## config.mk

```make
export PLATFORM = ihp-sg13g2
export DESIGN_NAME = mult_share_arbiter
export DESIGN_NICKNAME = d
export VERILOG_FILES = /design/src/rtl/mult_arb_pkg.sv /design/src/rtl/mult_rr_pick.sv /design/src/rtl/mult_share_arbiter.sv
export SDC_FILE = /design/constraint.sdc
export NUM_CORES = 1
export LEC_CHECK = 0
export BUFFER_PORTS_ARGS = -buffer_cell sg13g2_buf_4
export CELL_PAD_IN_SITES_DETAIL_PLACEMENT = 1
export CELL_PAD_IN_SITES_GLOBAL_PLACEMENT = 1
export CORE_MARGIN = 30
export CORE_UTILIZATION = 42
export CTS_CLUSTER_DIAMETER = 30
export DETAILED_ROUTE_END_ITERATION = 8
export GPL_ROUTABILITY_DRIVEN = 1
export GPL_TIMING_DRIVEN = 0
export PLACE_DENSITY_LB_ADDON = 0.12
export SLEW_MARGIN = 20
export SYNTH_ARGS = -nofsm -noshare
export SYNTH_HDL_FRONTEND = slang
export SYNTH_SLANG_ARGS = --single-unit
```

## constraint.sdc

```tcl
create_clock -name SYS_CLOCK -period 2.6 [get_ports SYS_CLOCK]
set_input_delay 0.39 -clock SYS_CLOCK [delete_from_list [all_inputs] [get_ports SYS_CLOCK]]
set_output_delay 0.39 -clock SYS_CLOCK [all_outputs]
set_load 0.01 [all_outputs]
```

## src/rtl/mult_arb_pkg.sv

```systemverilog
// mult_arb_pkg: arbiter state type, default widths and timeout counter sizing for mult_share_arbiter
package mult_arb_pkg;
  typedef enum logic [1:0] {IDLE, ISSUE, WAIT, RESP} arb_state_t;
  localparam int DEF_NUM_REQ = 4;
  localparam int DEF_DATA_W = 3;
  localparam int DEF_TIMEOUT_CYC = 64;
  function automatic int cnt_w(input int n);
    return (n < 2) ? 1 : $clog2(n);
  endfunction
endpackage

```

## src/rtl/mult_rr_pick.sv

```systemverilog
// mult_rr_pick: combinational round-robin picker, first eligible requester at or above ptr with wrap
module mult_rr_pick #(
  parameter int N = 4,
  parameter int IW = $clog2(N)
) (
  input  logic [N-1:0]  elig,
  input  logic [IW-1:0] ptr,
  output logic          valid,
  output logic [IW-1:0] idx
);
  logic [IW-1:0] j;
  // scan offsets from far to near so the smallest offset from ptr is the one left in idx
  always_comb begin
    valid = |elig;
    idx = '0;
    j = '0;
    for (int k = N - 1; k >= 0; k--) begin
      j = IW'((int'(ptr) + k) % N);
      if (elig[j]) idx = j;
    end
  end
endmodule

```

## src/rtl/mult_share_arbiter.sv

```systemverilog
// mult_share_arbiter: round-robin sharing of one sequential multiplier between NUM_REQ requesters; MULT_ARB_TIMEOUT_EN adds a WAIT timeout
module mult_share_arbiter
  import mult_arb_pkg::*;
#(
  parameter int NUM_REQ = DEF_NUM_REQ,
  parameter int DATA_W = DEF_DATA_W,
  parameter int TIMEOUT_CYC = DEF_TIMEOUT_CYC,
  localparam int IW = $clog2(NUM_REQ)
) (
  input  logic                     SYS_CLOCK,
  input  logic                     SYS_SRESET,
  input  logic [NUM_REQ-1:0]        REQ,
  input  logic [NUM_REQ*DATA_W-1:0] REQ_A,
  input  logic [NUM_REQ*DATA_W-1:0] REQ_B,
  output logic [NUM_REQ-1:0]        ACK,
  output logic [2*DATA_W-1:0]       RESULT,
  output logic                     ERR,
  output logic                     BUSY,
  output logic [IW-1:0]            GRANT_ID,
  output logic                     MULT_GO,
  output logic [DATA_W-1:0]        MULT_A,
  output logic [DATA_W-1:0]        MULT_B,
  input  logic                     MULT_START,
  input  logic                     MULT_DONE,
  input  logic [2*DATA_W-1:0]       MULT_F
);
  arb_state_t state, nxt;
  logic [IW-1:0] ptr, win;
  logic [NUM_REQ-1:0] elig;
  logic win_ok, grant, to_hit, to_q;
  assign elig = REQ & ~ACK;
  assign grant = state == IDLE && win_ok && MULT_START;
  mult_rr_pick #(.N(NUM_REQ), .IW(IW)) u_pick (
    .elig(elig),
    .ptr(ptr),
    .valid(win_ok),
    .idx(win)
  );
  // state register
  always_ff @(posedge SYS_CLOCK) state <= SYS_SRESET ? IDLE : nxt;
  // next state, GO pulse and busy decode
  always_comb begin
    nxt = state;
    MULT_GO = 1'b0;
    BUSY = state != IDLE;
    case (state)
      IDLE: nxt = grant ? ISSUE : IDLE;
      ISSUE: begin
        nxt = WAIT;
        MULT_GO = 1'b1;
      end
      WAIT: nxt = (MULT_DONE || to_hit) ? RESP : WAIT;
      RESP: nxt = IDLE;
      default: nxt = IDLE;
    endcase
  end
  // operand capture at grant, response and pointer update on leaving RESP
  always_ff @(posedge SYS_CLOCK) begin
    if (SYS_SRESET) begin
      ptr <= '0;
      GRANT_ID <= '0;
      MULT_A <= '0;
      MULT_B <= '0;
      ACK <= '0;
      RESULT <= '0;
      ERR <= 1'b0;
    end else begin
      ACK <= '0;
      ERR <= 1'b0;
      if (grant) begin
        GRANT_ID <= win;
        MULT_A <= REQ_A[win*DATA_W +: DATA_W];
        MULT_B <= REQ_B[win*DATA_W +: DATA_W];
      end
      if (state == RESP) begin
        ACK <= NUM_REQ'(1) << GRANT_ID;
        RESULT <= to_q ? '0 : MULT_F;
        ERR <= to_q;
        ptr <= (GRANT_ID == IW'(NUM_REQ - 1)) ? '0 : GRANT_ID + 1'b1;
      end
    end
  end
`ifdef MULT_ARB_TIMEOUT_EN
  localparam int CW = cnt_w(TIMEOUT_CYC);
  logic [CW-1:0] cnt;
  assign to_hit = !MULT_DONE && cnt == CW'(TIMEOUT_CYC - 1);
  // WAIT-cycle counter, zeroed in ISSUE so the first WAIT cycle counts from zero; a real DONE beats the timeout
  always_ff @(posedge SYS_CLOCK) begin
    if (SYS_SRESET || state == ISSUE) begin
      cnt <= '0;
      to_q <= 1'b0;
    end else if (state == WAIT) begin
      cnt <= cnt + 1'b1;
      to_q <= to_hit;
    end
  end
`else
  logic cfg_unused;
  assign cfg_unused = TIMEOUT_CYC > 0;
  assign to_hit = 1'b0;
  assign to_q = 1'b0;
`endif
endmodule

```

==> metrics.md <==
| Metric | Value |
|---|---|
| Clock sink total | `22` |
| Mapped cell area | `0.00269 mm2` |
| Synth area leaders | `dfrbpq_1 (40%), a21oi_1 (7.4%), nand2_1 (4.6%)` |
| Post-synthesis cell type count | `34` |
| Vias per inst | `5.55` |
| Root Buffer | `buf_4` |
| Seq pwr share | `0.613` |
| Leak | `152 nW` |
| Area Growth Syn to Fin | `41.2%` |
| Post-synthesis sequential area ratio | `0.401` |
| Post-synth top cells | `a21oi_1 (22), dfrbpq_1 (22), nand2_1 (17), nor2_1 (15), nand2b_1 (12)` |
| Initial antenna violation count | `0` |
| CTS Buffer Depth | `2` |
| Overflow after GRT | `0` |
| H-tree levels | `2` |
| Clk network pwr share | `0.186` |
| GR Layer Usage Metal3 | `0.0699` |
| Number of nets in the layout | `311` |
| Crit Path Max Fanout | `8` |
| Worst Hold Class | `flop to flop` |
| Post-route DRC | `0` |
| Minimum clock period after layout | `1.63 ns` |
| Pin count of the biggest net entering global routing | `9` |
| Max_cap viols | `0` |
| Critical path, cell by cell | `buf_4, nor2b_2, nor4_1, or3_1, buf_4, buf_1, nand3b_1, or4_1, o21ai_1` |
| Final Cell Area | `0.00380 mm2` |
| Busiest layer in global routing | `Metal2` |
| TritonCTS buffer count | `5` |
| F_max | `614 MHz` |
| Max-slew violations | `0` |
| Least-Margin Pin Slew | `0.411 ns` |
| Number of max-fanout violations in the final report | `0` |
| Global Route Metal4 Usage | `0.00163` |
| WHS Endpoint | `RESULT[0]$_SDFFE_PP0P_` |
| Inst Count DP | `266` |
| Core Util, Final | `0.600` |
| Worst-path clk slew | `0.04 ns` |
| TNS Setup | `0 ns` |
| Hold_ws | `0.301 ns` |
| # diodes | `0` |
| Die Width | `140 um` |
| Vias in the first global route | `1604` |
| Worst reg2reg path startpoint | `ptr[0]$_SDFFE_PP0P_` |
| WL/cell | `27.3 um` |
| # setup viols final | `0` |
| Critical Path Start Type | `primary input` |
| Critical path capture point type | `flop` |
| Top cell type by total area after synthesis | `dfrbpq_1` |
| Initial DRT Pass Iterations | `4` |
| CP required | `2.66 ns` |
| Psw | `0.157 mW` |
| #FFs+latches synth | `22` |
| Tapcell count | `0` |
| Slew headroom | `0.836` |
| Placer's final routability congestion estimate | `0.506` |
| Fraction of layout cells with a size suffix above 1 | `0.264` |
| Worst hold path depth | `2` |
| Die area | `0.0196 mm2` |
| Pwr/cell area | `212 mW/mm2` |
| Largest stage delay, worst path | `0.26 ns` |
| Synth warnings | `1` |
| I/O pin count | `59` |
| VDD IR-drop max | `0.00161 V` |
| Clk_skew | `0.00131 ns` |
| WS Path Type | `primary input to flop` |
| Routed WL | `7450 um` |
| IO Port Bufs | `56` |
| Syn Area/Cell | `14.9 um2` |
| Outcome | `complete, no violations` |
| Synth top area share | `0.401` |
| Hold_buf cts | `0` |
| Setup repair after global routing missed its margin | `no` |
| Setup repair bufs after CTS | `0` |
| Worst setup margin | `0.972 ns` |
| Initial Util | `0.425` |
| Primary FF master, synth | `dfrbpq_1` |
| Post-Layout Cell Count | `273` |
| Crit-path most repeated cell | `buf_4` |
| First-pass GRT wire length | `11200 um` |
| Routed Antenna Nets | `0` |
| Area after DPL | `0.00371 mm2` |
| Core area | `0.00633 mm2` |
| Post-Syn Instances | `181` |
| Power, Total | `0.804 mW` |
| Cell Int Power | `0.647 mW` |
| Row Count | `21` |
| Worst R2R End | `MULT_A[0]$_SDFFE_PP0P_` |
| CP arrival | `1.68 ns` |
| Min-delay src | `RESULT[0]$_SDFFE_PP0P_` |
| Post-CTS sizing | `0` |
| Detailed-route via count | `1516` |
| R2R Setup Slk | `0.98 ns` |
| Fin. Hold Viols | `0` |
| Clk Latency, worst-skew pair | `0.19 ns` |
| Slowest CP cell | `nand3b_1` |
| Clock tree from TritonCTS | `done` |
| Height of the die | `140 um` |
| Worst R2R Path Depth | `8` |
| Metal2 usage | `0.144` |
| Drt initial violations | `92` |
| Comb pwr share | `0.200` |
| Post-Place Worst Slack | `0.771 ns` |
| HPWL Detailed | `6300 um` |
| Part of the cycle the worst path needs | `0.626` |
| GRT Total Usage | `0.0516` |
| Sw Ratio | `0.195` |
==> worst max-delay path by stage <==
stage                   startpoint  depth (start not counted)                endpoint  slack [ns]
2_1_floorplan               REQ[2]                          7  MULT_A[0]$_SDFFE_PP0P_        1.21
3_3_place_gp                REQ[3]                          7  MULT_B[0]$_SDFFE_PP0P_        0.81
3_5_place_dp                REQ[2]                          9  MULT_B[0]$_SDFFE_PP0P_        0.77
4_1_cts        ptr[0]$_SDFFE_PP0P_                          8  MULT_B[0]$_SDFFE_PP0P_        0.91
5_1_grt        ptr[0]$_SDFFE_PP0P_                          8  MULT_B[0]$_SDFFE_PP0P_        0.76
6_report                    REQ[2]                          9  MULT_B[0]$_SDFFE_PP0P_        0.97
==> sequential cells by signal (all words and copies together), names as in the netlist <==
signal	count
RESULT	6
ACK	4
MULT_A	3
MULT_B	3
GRANT_ID	2
ptr	2
state	2
==> area by class of cell <==
cell class,count,area [um2]
buffer,10,83.5
clock buffer,5,72.6
clock inverter,2,10.9
fill,442,2530
inverter,5,27.2
multi-input combinational,142,1490
sequential,22,1080
tie,23,167
timing repair buffer,64,871
==> cells by family (layout without fill, tap and decap cells) <==
group / Yosys count / in the layout / share of synthesized area
DFF: 22 / 22 / 0.401
AOI/OAI and AO/OA: 37 / 37 / 0.134
buffers and inverters: 15 / 86 / 0.0412
and+or+nand+nor: 97 / 97 / 0.360
muxes: 6 / 6 / 0.0479
other: 2 / 23 / 0.00540
xor gates and xnor gates: 2 / 2 / 0.0108
==> layer usage <==
layer | routed length (um) | vias to the layer above | share of wire
Metal1 | - | 826 | -
Metal2 | 4380 | 674 | 0.59
Metal3 | 2980 | 16 | 0.40
Metal4 | 89 | 0 | 0.012
Metal5 | 0 | - | 0
==> placed cells by master (no fill, tap or decap), drive strengths merged, types with 6 or more instances in the layout <==
cell    instances
dfrbpq         22
nand2b         14
a22oi           6
or3             7
a21oi          22
buf            79
o21ai           6
nor2           15
inv             7
nand3b          9
tiehi          22
nor2b          10
nand2          17
==> worst max-delay path, delay by kind of cell <==
kind | cells | cell delay, ns
simple gates | 5 | 0.91
buf+inv | 3 | 0.29
compound gates | 1 | 0.10
==> power groups by stage <==
stage | logic (mW) | clock network, mW | registers [mW]
final | 0.161 | 0.150 | 0.493
after global routing | 0.177 | 0.166 | 0.495
after CTS | 0.163 | 0.155 | 0.493
after detailed placement | 0.162 | 0 | 0.499
after global placement | 0.156 | 0 | 0.499
after floorplan | 0.0810 | 0 | 0.499
(Power assumes the default switching activity.)
